$ cat src/rtl/sram_row_ctrl.sv
// ============================================================================
// Module  : sram_row_ctrl
// Purpose : Request sequencer for a ROWS x WIDTH latch-based SRAM bitcell array.
// Revision: 1.0 - initial release
// ============================================================================
`default_nettype none

module sram_row_ctrl #(
    parameter int WIDTH     = 8,
    parameter int AW        = 2,
    parameter int WR_CYCLES = 2,
    parameter int RD_CYCLES = 1
) (
    input  logic                      clk,
    input  logic                      rst_n,
    input  logic                      req,
    input  logic                      we,
    input  logic [AW-1:0]             addr,
    input  logic [WIDTH-1:0]          wdata,
    output logic                      busy,
    output logic                      ack,
    output logic [WIDTH-1:0]          rdata,
    output logic                      cell_r_w,
    output logic [(2**AW)-1:0]        cell_sel,
    output logic [WIDTH-1:0]          cell_in,
    input  logic [(2**AW)*WIDTH-1:0]  cell_out
);

    localparam int ROWS    = 2**AW;
    localparam int WR_N    = (WR_CYCLES < 1) ? 1 : WR_CYCLES;
    localparam int RD_N    = (RD_CYCLES < 1) ? 1 : RD_CYCLES;
    localparam int CNT_MAX = (WR_N > RD_N) ? WR_N : RD_N;
    localparam int CW      = $clog2(CNT_MAX + 1);

    localparam logic [CW-1:0] WR_LOAD = CW'(WR_N - 1);
    localparam logic [CW-1:0] RD_LOAD = CW'(RD_N - 1);

    localparam logic [2:0] S_IDLE    = 3'd0;
    localparam logic [2:0] S_W_SETUP = 3'd1;
    localparam logic [2:0] S_W_PULSE = 3'd2;
    localparam logic [2:0] S_W_HOLD  = 3'd3;
    localparam logic [2:0] S_R_PULSE = 3'd4;
    localparam logic [2:0] S_DONE    = 3'd5;

    logic [2:0]       state_q,    state_d;
    logic [CW-1:0]    cnt_q,      cnt_d;
    logic [AW-1:0]    addr_q,     addr_d;
    logic [WIDTH-1:0] rdata_q,    rdata_d;
    logic             busy_q,     busy_d;
    logic             ack_q,      ack_d;
    logic             cell_r_w_q, cell_r_w_d;
    logic [ROWS-1:0]  cell_sel_q, cell_sel_d;
    logic [WIDTH-1:0] cell_in_q,  cell_in_d;

    logic [WIDTH-1:0] row_data [ROWS];
    logic [WIDTH-1:0] sel_row_data;
    logic [ROWS-1:0]  req_onehot;
    logic [ROWS-1:0]  addr_onehot;

    for (genvar r = 0; r < ROWS; r++) begin : g_row
        assign row_data[r] = cell_out[r*WIDTH +: WIDTH];
    end

    assign sel_row_data = row_data[addr_q];
    assign req_onehot   = ROWS'(1) << addr;
    assign addr_onehot  = ROWS'(1) << addr_q;

    // Every output flop is loaded with its next-state value, so the cell
    // lines change only on clock edges and never combinationally from the host.
    always_comb begin
        state_d    = state_q;
        cnt_d      = cnt_q;
        addr_d     = addr_q;
        rdata_d    = rdata_q;
        busy_d     = busy_q;
        ack_d      = 1'b0;
        cell_r_w_d = cell_r_w_q;
        cell_sel_d = cell_sel_q;
        cell_in_d  = cell_in_q;

        case (state_q)
            S_IDLE: begin
                if (req) begin
                    addr_d = addr;
                    busy_d = 1'b1;
                    if (we) begin
                        state_d    = S_W_SETUP;
                        cell_r_w_d = 1'b1;
                        cell_in_d  = wdata;
                        cell_sel_d = '0;
                    end else begin
                        state_d    = S_R_PULSE;
                        cnt_d      = RD_LOAD;
                        cell_r_w_d = 1'b0;
                        cell_sel_d = req_onehot;
                    end
                end
            end
            S_W_SETUP: begin
                state_d    = S_W_PULSE;
                cnt_d      = WR_LOAD;
                cell_sel_d = addr_onehot;
            end
            S_W_PULSE: begin
                if (cnt_q == '0) begin
                    state_d    = S_W_HOLD;
                    cell_sel_d = '0;
                end else begin
                    cnt_d = cnt_q - CW'(1);
                end
            end
            S_W_HOLD: begin
                state_d    = S_DONE;
                cell_r_w_d = 1'b0;
                ack_d      = 1'b1;
            end
            S_R_PULSE: begin
                if (cnt_q == '0) begin
                    state_d    = S_DONE;
                    cell_sel_d = '0;
                    // cells drive an active-low output
                    rdata_d    = ~sel_row_data;
                    ack_d      = 1'b1;
                end else begin
                    cnt_d = cnt_q - CW'(1);
                end
            end
            S_DONE: begin
                state_d = S_IDLE;
                busy_d  = 1'b0;
            end
            default: begin
                state_d    = S_IDLE;
                busy_d     = 1'b0;
                cell_sel_d = '0;
                cell_r_w_d = 1'b0;
            end
        endcase
    end

    always_ff @(posedge clk or negedge rst_n) begin
        if (!rst_n) begin
            state_q    <= S_IDLE;
            cnt_q      <= '0;
            addr_q     <= '0;
            rdata_q    <= '0;
            busy_q     <= 1'b0;
            ack_q      <= 1'b0;
            cell_r_w_q <= 1'b0;
            cell_sel_q <= '0;
            cell_in_q  <= '0;
        end else begin
            state_q    <= state_d;
            cnt_q      <= cnt_d;
            addr_q     <= addr_d;
            rdata_q    <= rdata_d;
            busy_q     <= busy_d;
            ack_q      <= ack_d;
            cell_r_w_q <= cell_r_w_d;
            cell_sel_q <= cell_sel_d;
            cell_in_q  <= cell_in_d;
        end
    end

    assign busy     = busy_q;
    assign ack      = ack_q;
    assign rdata    = rdata_q;
    assign cell_r_w = cell_r_w_q;
    assign cell_sel = cell_sel_q;
    assign cell_in  = cell_in_q;

endmodule

`default_nettype wire

$ cat config.mk
export PLATFORM = ihp-sg13g2
export DESIGN_NAME = sram_row_ctrl
export DESIGN_NICKNAME = d
export VERILOG_FILES = /design/src/rtl/sram_row_ctrl.sv
export SDC_FILE = /design/constraint.sdc
export NUM_CORES = 1
export LEC_CHECK = 0
export BUFFER_PORTS_ARGS = -buffer_cell sg13g2_buf_2
export CAP_MARGIN = 25
export CORE_UTILIZATION = 44
export CTS_CLUSTER_SIZE = 6
export DETAILED_ROUTE_END_ITERATION = 6
export PLACE_DENSITY = 0.79
export SYNTH_ARGS = -nofsm -noshare
export SYNTH_HDL_FRONTEND = slang
export SYNTH_SLANG_ARGS = --single-unit
$ cat constraint.sdc
create_clock -name clk -period 0.9 [get_ports clk]
set_input_delay 0.135 -clock clk [delete_from_list [all_inputs] [get_ports clk]]
set_output_delay 0.135 -clock clk [all_outputs]
set_load 0.05 [all_outputs]
==> impl_metrics.py, run 1 <==
metrics = {
    "run_status": {
        "status": "finished with violations",
        "violations": "setup timing",
    },
    "finish": {
        "final_layout_size_suffix_gt1_frac": 0.4711,
        "final_util": 0.6595,
        "nNetsFinal": 283,
        "antenna_cells": 0,
        "area_growth_pct": 41.84,
    },
    "grt": {
        "overflow": 0,
        "grt_max_degree": 9,
        "grt_pass1_vias": 1394,
        "grt_use_total": 0.06444,
        "antenna_found_initial": 0,
        "grt_first_pass_wirelength_um": 9014,
    },
    "logic_synthesis": {
        "synthMuxAreaShare": 0.2085,
        "avgSynthCellArea_um2": 20.96,
        "synth_compound_gate_area_share": 0.07410,
        "synth_comb_area_leader": "multiplexers",
        "syn-cell-area_um2": 2767,
        "yosys.area_share.simple": 0.1410,
        "synth_top_area_cell": "dfrbpq_1",
        "synth_top_area_frac": 0.5311,
        "syn-num-nets": 178,
        "ys_warn_count": 1,
        "seq_area_frac_synth": 0.5311,
        "yosys-top-cells-area": "dfrbpq_1, mux4_1, mux2_1",
        "ys_types": 23,
        "synth-seq-cells": 30,
        "synth_xor_area_frac": 0.01049,
        "syn_inst": 132,
    },
    "pwr": {
        "p_sw_mw": 2.323,
        "internal_power_mw": 4.542,
        "power_switching_share": 0.3384,
        "p_seq_frac": 0.426,
        "p_comb_frac": 0.462,
        "p_leak_nw": 156.7,
        "pwr-share-clk": 0.112,
        "p_per_area_nw_per_um2": 1749,
        "irDropWorstVdd_v": 0.01035,
    },
    "clock_tree": {
        "max-clock-path-buffers": 2,
        "path_clk_slew_ns": 0.04,
        "cts_sinks": 30,
        "clk_latency_ns": 0.22,
        "cts-root-buf": "buf_4",
        "numCtsBuffers": 9,
        "cts_tree": "done",
        "cts_max_level": 3,
    },
    "detailed_routing": {
        "routed_wl_um": 6044,
        "drt-initial-drc-count": 54,
        "vias_per_cell": 5.322,
        "final_antenna_net_count": 0,
        "first_pass_iters": 4,
        "post-route-drc-count": 0,
        "wire_per_inst_um": 24.98,
        "vias": 1288,
    },
    "sta": {
        "worstMarginPinSlew_ns": 0.2111,
        "worst_slack_ns": -0.008709,
        "skew_ns": 0.005257,
        "finalSetupViolations": 4,
        "rsz0062_at_grt": "true",
        "max_freq_mhz": 1100,
        "hold_violations": 0,
        "finalMaxSlewViolations": 0,
        "fin_crit_ns": 0.9087,
        "max_slew_margin": 0.9158,
        "finalCritPeriodShare": 1.010,
        "drv_fanout": 0,
    },
    "floorplan": {
        "initial_core_util": 0.4649,
        "die_x_um": 114.3,
        "die_height_um": 114.3,
        "num_io_pins": 69,
        "n_tap_cell": 0,
        "core_um2": 5951,
        "die-area_um2": 13060,
        "rows": 20,
    },
    "worst_setup_path": {
        "critPathMaxFanout": 5,
        "worstSetupStartpointType": "register",
        "crit_arrival_ns": 1.01,
        "cp_data_required_time_ns": 1.00,
        "endpoint_kind": "register",
        "criticalPathCategory": "register to register",
    },
    "placement": {
        "gp_congestion": 0.4585,
        "dpl.hpwl_um": 4699,
        "pre_cts_slack_ns": -0.05570,
        "portBuffers": 68,
    },
    "worst_hold_path": {
        "hold_path_class": "input port to register",
    },
    "flow_run": {
        "maxCapViolations": 0,
    },
}
-- synthesized netlist by cell type (all sizes together) --
library cell / instances
nand3b: 4
inv: 3
nor3: 3
mux4: 8
buf: 8
nor4: 1
dfrbpq: 30
nand3: 5
o21ai: 12
and3: 1
nand2b: 1
nor2: 16
a221oi: 1
and2: 1
a21oi: 9
nand2: 8
or2: 1
mux2: 15
xnor2: 2
nor2b: 3
-- power groups by stage --
stage / sequential, mW / combinational (mW) / clock [mW]
floorplan: 3.60 / 1.32 / 0
global placement: 2.91 / 2.83 / 0
detailed placement: 2.92 / 2.85 / 0
CTS: 2.90 / 2.98 / 0.787
global route: 2.98 / 3.36 / 0.849
finish: 2.93 / 3.17 / 0.770
-- critical path, cell delays in order, from the launching register on --
cell and delay, ns:
dfrbpq_2 0.21, buf_8 0.09, nor4_2 0.20, nand3b_1 0.13
o21ai_1 0.06, mux2_1 0.11
-- state kept, by name, indices dropped and copies added (netlist names) --
register,flops
cell_r_w,1
cnt_q,2
addr_q,2
rdata,8
state_q,3
busy,1
ack,1
cell_sel,4
cell_in,8
-- per-layer routing --
layer,part of all wire,global-route usage,routed length (um)
Metal2,0.60,0.1644,3623
Metal3,0.40,0.1009,2404
Metal5,0,0,0
Metal4,0.0026,0,16
-- placed cells by master, fill, tap and decap left out --
| cell | n |
|---|---|
| xnor2_1 | 2 |
| nor2_1 | 4 |
| dfrbpq_2 | 3 |
| buf_2 | 72 |
| inv_1 | 4 |
| buf_8 | 5 |
| a21oi_1 | 2 |
| and3_2 | 1 |
| buf_1 | 28 |
| nand2b_1 | 1 |
| inv_2 | 1 |
| and2_1 | 1 |
| dfrbpq_1 | 27 |
| nor3_2 | 1 |
| nor4_2 | 1 |
| or2_1 | 1 |
| a221oi_1 | 1 |
| mux2_1 | 15 |
| nor2b_1 | 3 |
| nor3_1 | 2 |
| nor2_2 | 12 |
| mux4_1 | 8 |
| nand3_1 | 5 |
| buf_4 | 11 |
| a21oi_2 | 7 |
| nand2_1 | 8 |
| o21ai_1 | 12 |
| nand3b_1 | 4 |
-- final timing paths --
path / slack (ns) / end / depth (start not counted) / from
max in group asynchronous: 0.49 / cell_in[2] / 2 / rst_n
setup / recovery: -0.009 / cell_sel[1] / 5 / state_q[1]
setup reg to reg: -0.009 / cell_sel[1] / 5 / state_q[1]
hold reg to reg: 0.29 / cnt_q[1] / 2 / cnt_q[1]
hold / removal: 0.11 / cell_in[0] / 2 / wdata[0]
min in group asynchronous: 0.13 / ack / 1 / rst_n
-- what timing repair did --
item | in CTS | in global routing
pin swaps | 4 | 2
gates resized for setup | 7 | 22
setup endpoints to repair | 14 | 25
hold buffers | 0 | 0
setup buffers | 4 | 1
gates cloned | 0 | 0
-- cells by family after synthesis --
family                    count (synthesis)
DFF                                      30
buffers and inverters                    11
muxes                                    23
xor gates and xnor gates                  2
and+or+nand+nor                          44
AOI/OAI and AO/OA                        22
-- final cells by class --
| class | instances | area (um2) |
|---|---|---|
| fill | 289 | 2027 |
| sequential | 30 | 1475 |
| multi-input combinational | 91 | 1286 |
| timing repair buffer | 102 | 967.1 |
| clock buffer | 14 | 166.9 |
| inverter | 3 | 18.14 |
| clock inverter | 2 | 10.89 |
-- through the flow --
step | hold WS, ns | cells | cell area, um2 | power [mW] | setup TNS [ns]
floorplan | 0.2320 | 132 | 2771 | 4.924 | -0.1621
global placement | 0.2709 | 221 | 3545 | 5.741 | -0.03845
detailed placement | 0.2743 | 221 | 3545 | 5.766 | -0.4604
CTS | 0.1028 | 241 | 3801 | 6.662 | -0.003068
global route | 0.09144 | 242 | 3925 | 7.191 | -1.031
finish | 0.1085 | 242 | 3925 | 6.865 | -0.02770
Power figures use the tool's default switching activity.
==> run 2: changes to the inputs <==
- SKIP_CTS_REPAIR_TIMING: not set -> 1
==> run 2 against run 1 <==
Compared with the run above: the run still ends with setup timing unresolved; worst hold slack worse by 0.00054 ns; via count up 1.7%; final area is 2.5% lower; clock power is essentially flat; clock-buffer cell count stayed put; combinational power is 6% lower; global-route usage is 0.21 points lower; die area stayed put; power shrank 2.8%; first-iteration DRC count shrank 7.4%; setup slack lost 0.0052 ns; critical endpoint unchanged; highest routed layer unchanged.
==> impl_metrics.py, run 2 (synthesized netlist as in run 1, its figures left out) <==
metrics = {
    "pwr": {
        "p_sw_mw": 2.213,
        "p_comb_frac": 0.448,
        "p_per_area_nw_per_um2": 1743,
        "internal_power_mw": 4.460,
        "power_switching_share": 0.3317,
        "p_leak_nw": 160.2,
        "p_seq_frac": 0.436,
        "irDropWorstVdd_v": 0.01044,
        "pwr-share-clk": 0.116,
    },
    "placement": {
        "portBuffers": 68,
        "gp_congestion": 0.4585,
        "dpl.hpwl_um": 4699,
        "dp.cells": 221,
    },
    "sta": {
        "worstMarginPinSlew_ns": 0.2131,
        "worst_slack_ns": -0.01395,
        "finalMaxSlewViolations": 0,
        "drv_fanout": 0,
        "max_freq_mhz": 1094,
        "finalSetupViolations": 4,
        "skew_ns": 0.005777,
        "fin_crit_ns": 0.9140,
        "hold_violations": 0,
        "timing.setup.tns_ns": -0.05365,
        "rsz0062_at_grt": "true",
        "max_slew_margin": 0.9150,
        "finalCritPeriodShare": 1.016,
    },
    "clock_tree": {
        "cts-root-buf": "buf_4",
        "cts_tree": "done",
        "max-clock-path-buffers": 2,
        "numCtsBuffers": 9,
        "clk_latency_ns": 0.22,
        "path_clk_slew_ns": 0.04,
        "cts_max_level": 3,
        "cts_sinks": 30,
    },
    "worst_setup_path": {
        "criticalPathCategory": "register to register",
        "endpoint_kind": "register",
        "worstSetupStartpointType": "register",
        "endpoint": "cell_sel[1]",
        "critPathMaxFanout": 8,
        "crit_start": "state_q[0]",
        "timing.rr.end": "cell_sel[1]",
        "crit_arrival_ns": 1.02,
        "reg2reg_from": "state_q[0]",
        "cp_data_required_time_ns": 1.00,
        "r2r_cells": 5,
        "rrSetupSlack_ns": -0.01,
    },
    "detailed_routing": {
        "vias": 1310,
        "final_antenna_net_count": 0,
        "post-route-drc-count": 0,
        "wire_per_inst_um": 23.88,
        "first_pass_iters": 4,
        "routed_wl_um": 5780,
        "drt-initial-drc-count": 50,
        "vias_per_cell": 5.413,
    },
    "floorplan": {
        "die_x_um": 114.3,
        "initial_core_util": 0.4649,
        "rows": 20,
        "core_um2": 5951,
        "die_height_um": 114.3,
        "die-area_um2": 13060,
        "num_io_pins": 69,
        "n_tap_cell": 0,
    },
    "finish": {
        "mostFrequentLayoutCells": "buf_2, dfrbpq_1, buf_1",
        "final_layout_size_suffix_gt1_frac": 0.4132,
        "antenna_cells": 0,
        "fin_cells": 242,
        "final_common_cell": "buf_2",
        "area_growth_pct": 38.36,
        "n_fill_cell": 295,
        "nNetsFinal": 283,
    },
    "grt": {
        "grt_use_total": 0.06235,
        "overflow": 0,
        "grt_pass1_vias": 1361,
        "antenna_found_initial": 0,
        "grt_first_pass_wirelength_um": 8733,
        "grt_max_degree": 9,
    },
    "worst_hold_path": {
        "min_from": "wdata[0]",
        "hold_path_class": "input port to register",
    },
    "run_status": {
        "violations": "setup timing",
        "status": "finished with violations",
    },
    "flow_run": {
        "maxCapViolations": 0,
    },
}
[run 2: cell count changes in the layout (fill, tap and decap cells not counted), moves of 2 or more]
cell     delta
a21oi_2     -7
a21oi_1     +7
buf_8       -2
nor2_2      -6
nor2_1      +6
buf_2       +3
[run 2: worst min path at each step]
stage / endpoint / slack [ns] / cells past startpoint
6_report: cell_in[0] / 0.11 / 2
5_1_grt: cell_in[0] / 0.09 / 2
4_1_cts: cell_in[0] / 0.10 / 2
3_5_place_dp: cnt_q[1] / 0.27 / 2
3_3_place_gp: cnt_q[1] / 0.27 / 2
2_1_floorplan: ack / 0.23 / 0
[run 2: critical path, stage by stage, from the launching register on]
cell and delay, ns:
dfrbpq_2 0.24, buf_2 0.10, nor2_2 0.03, a221oi_1 0.13, buf_2 0.14, mux2_1 0.16
[run 2: cell type report]
class / count / area, um2 / share of cell area
clock buffer: 14 / 166.9 / 0.04360
multi-input combinational: 91 / 1219 / 0.3185
clock inverter: 2 / 10.89 / 0.002844
inverter: 3 / 16.33 / 0.004265
sequential: 30 / 1475 / 0.3853
timing repair buffer: 102 / 939.9 / 0.2455
[run 2: layer usage]
layer   GRT usage  vias up  wire, um
Metal1          -      719         -
Metal2     0.1562      579      3318
Metal3    0.09977       12      2428
Metal4          0        0        32
Metal5          0        -         0
[run 2: through the flow]
| step | total power, mW | setup WS, ns | hold WS, ns | utilization | instance area (um2) |
|---|---|---|---|---|---|
| 2_1_floorplan | 4.924 | -0.04052 | 0.2320 | - | 2771 |
| 3_3_place_gp | 5.741 | -0.01393 | 0.2709 | 0.5957 | 3545 |
| 3_5_place_dp | 5.766 | -0.05570 | 0.2743 | 0.5957 | 3545 |
| 4_1_cts | 6.544 | -0.05674 | 0.1028 | 0.6256 | 3723 |
| 5_1_grt | 7.008 | -0.07504 | 0.09144 | 0.6433 | 3828 |
| 6_report | 6.673 | -0.01395 | 0.1079 | 0.6433 | 3828 |
[run 2: power groups by stage]
stage	clock network [mW]	logic [mW]	registers [mW]
3_5_place_dp	0	2.85	2.92
4_1_cts	0.787	2.86	2.90
3_3_place_gp	0	2.83	2.91
6_report	0.772	2.99	2.91
2_1_floorplan	0	1.32	3.60
5_1_grt	0.849	3.20	2.96
==> run 3: changes to the inputs <==
--- a/config.mk
+++ b/config.mk
@@ -12,2 +12,3 @@
 export DETAILED_ROUTE_END_ITERATION = 6
+export MAX_ROUTING_LAYER = Metal4
 export PLACE_DENSITY = 0.79
--- a/constraint.sdc
+++ b/constraint.sdc
@@ -3,2 +3,2 @@
 set_output_delay 0.135 -clock clk [all_outputs]
-set_load 0.05 [all_outputs]
+set_load 0.005 [all_outputs]
==> run 3 against run 2 <==
Compared with the run above: the run still ends with setup timing unresolved; clock skew increased by 0.0014 ns; sequential power about the same; final cell count unchanged; power decreased by 12%; die area unchanged; wire length increased by 0.21%.
==> impl_metrics.py, run 3 (synthesized netlist as in run 1, its figures left out) <==
metrics = {
    "run_status": {
        "status": "finished with violations",
        "violations": "setup timing",
    },
    "detailed_routing": {
        "wl_metal4_um": 65,
        "post-route-drc-count": 0,
        "wl_metal3_um": 2431,
        "vias_per_cell": 5.372,
        "metal2_length_um": 3296,
        "drt-initial-drc-count": 53,
        "vias": 1300,
        "final_antenna_net_count": 0,
        "wire_per_inst_um": 23.93,
        "first_pass_iters": 4,
        "routed_wl_um": 5792,
    },
    "sta": {
        "skew_ns": 0.007174,
        "finalCritPeriodShare": 1.007,
        "worst_slack_ns": -0.006059,
        "hold_violations": 0,
        "rsz0062_at_grt": "true",
        "finalMaxSlewViolations": 0,
        "hold-worst-slack_ns": 0.1104,
        "drv_fanout": 0,
        "max_freq_mhz": 1104,
        "worstMarginPinSlew_ns": 0.2106,
        "fin_crit_ns": 0.9061,
        "finalSetupViolations": 4,
        "max_slew_margin": 0.9160,
    },
    "clock_tree": {
        "max-clock-path-buffers": 2,
        "path_clk_slew_ns": 0.04,
        "cts-root-buf": "buf_4",
        "cts_sinks": 30,
        "numCtsBuffers": 9,
        "cts_max_level": 3,
        "clk_latency_ns": 0.22,
        "cts_tree": "done",
    },
    "floorplan": {
        "die_x_um": 114.3,
        "core_um2": 5951,
        "num_io_pins": 69,
        "rows": 20,
        "n_tap_cell": 0,
        "die-area_um2": 13060,
        "initial_core_util": 0.4649,
        "die_height_um": 114.3,
    },
    "finish": {
        "final_util": 0.6433,
        "area_growth_pct": 38.36,
        "final_common_cell": "buf_2",
        "n_fill_cell": 295,
        "mostFrequentLayoutCells": "buf_2, dfrbpq_1, buf_1",
        "nNetsFinal": 283,
        "final_layout_size_suffix_gt1_frac": 0.4132,
        "finalInstanceArea_um2": 3828,
        "antenna_cells": 0,
    },
    "pwr": {
        "power_mw": 5.899,
        "p_per_area_nw_per_um2": 1541,
        "irDropWorstVdd_v": 0.01029,
        "p_leak_nw": 160.2,
    },
    "grt": {
        "grt_first_pass_wirelength_um": 8733,
        "overflow": 0,
        "grt_max_degree": 9,
        "grt_pass1_vias": 1381,
        "antenna_found_initial": 0,
        "grt_use_total": 0.08690,
    },
    "placement": {
        "portBuffers": 68,
        "dpl.hpwl_um": 4699,
        "gp_congestion": 0.5646,
        "placed_area_um2": 3545,
        "pre_cts_slack_ns": -0.05570,
    },
    "worst_setup_path": {
        "worstSetupStartpointType": "register",
        "critPathMaxFanout": 8,
        "cp_data_required_time_ns": 1.00,
        "endpoint_kind": "register",
        "r2r_cells": 5,
        "criticalPathCategory": "register to register",
        "crit_arrival_ns": 1.01,
    },
    "worst_hold_path": {
        "hold_path_class": "input port to register",
        "hold_depth": 2,
    },
    "flow_run": {
        "maxCapViolations": 0,
    },
}
[run 3: cell counts in the layout (fill, tap and decap cells not counted)]
No cell type changed its count.
[run 3: layer usage]
layer / track usage / share of wire
Metal2: 0.1548 / 0.57
Metal3: 0.1015 / 0.42
Metal4: 0 / 0.011
Metal5: - / 0
[run 3: path summary, 6_finish.rpt]
path	startpoint	end	slack (ns)
max	state_q[0]	cell_sel[1]	-0.006
min	wdata[0]	cell_in[0]	0.11
max reg2reg	state_q[0]	cell_sel[1]	-0.006
min reg2reg	cnt_q[1]	cnt_q[1]	0.29
max in group asynchronous	rst_n	cell_in[2]	0.49
min in group asynchronous	rst_n	ack	0.13
[run 3: final cells by class]
cell class	count	area, um2	area share
Multi-Input combinational cell	91	1219	0.3185
Sequential cell	30	1475	0.3853
Clock buffer	14	166.9	0.04360
Inverter	3	16.33	0.004265
Timing Repair Buffer	102	939.9	0.2455
Clock inverter	2	10.89	0.002844
[run 3: critical path, stage by stage, from the launching register on]
cell      delay (ns)
dfrbpq_2        0.24
buf_2           0.10
nor2_2          0.03
a221oi_1        0.12
buf_2           0.14
mux2_1          0.16
[run 3: through the flow]
stage                TNS, ns  std cells
global route         -0.9168        242
finish              -0.02132        242
detailed placement   -0.4604        221
floorplan            -0.1556        132
CTS                  -0.6214        237
global placement    -0.03845        221
[run 3: power by group]
group	switching (mW)	internal [mW]	total [mW]
Sequential	0.273	2.64	2.91
Clock	0.337	0.434	0.771
Combinational	0.848	1.37	2.22
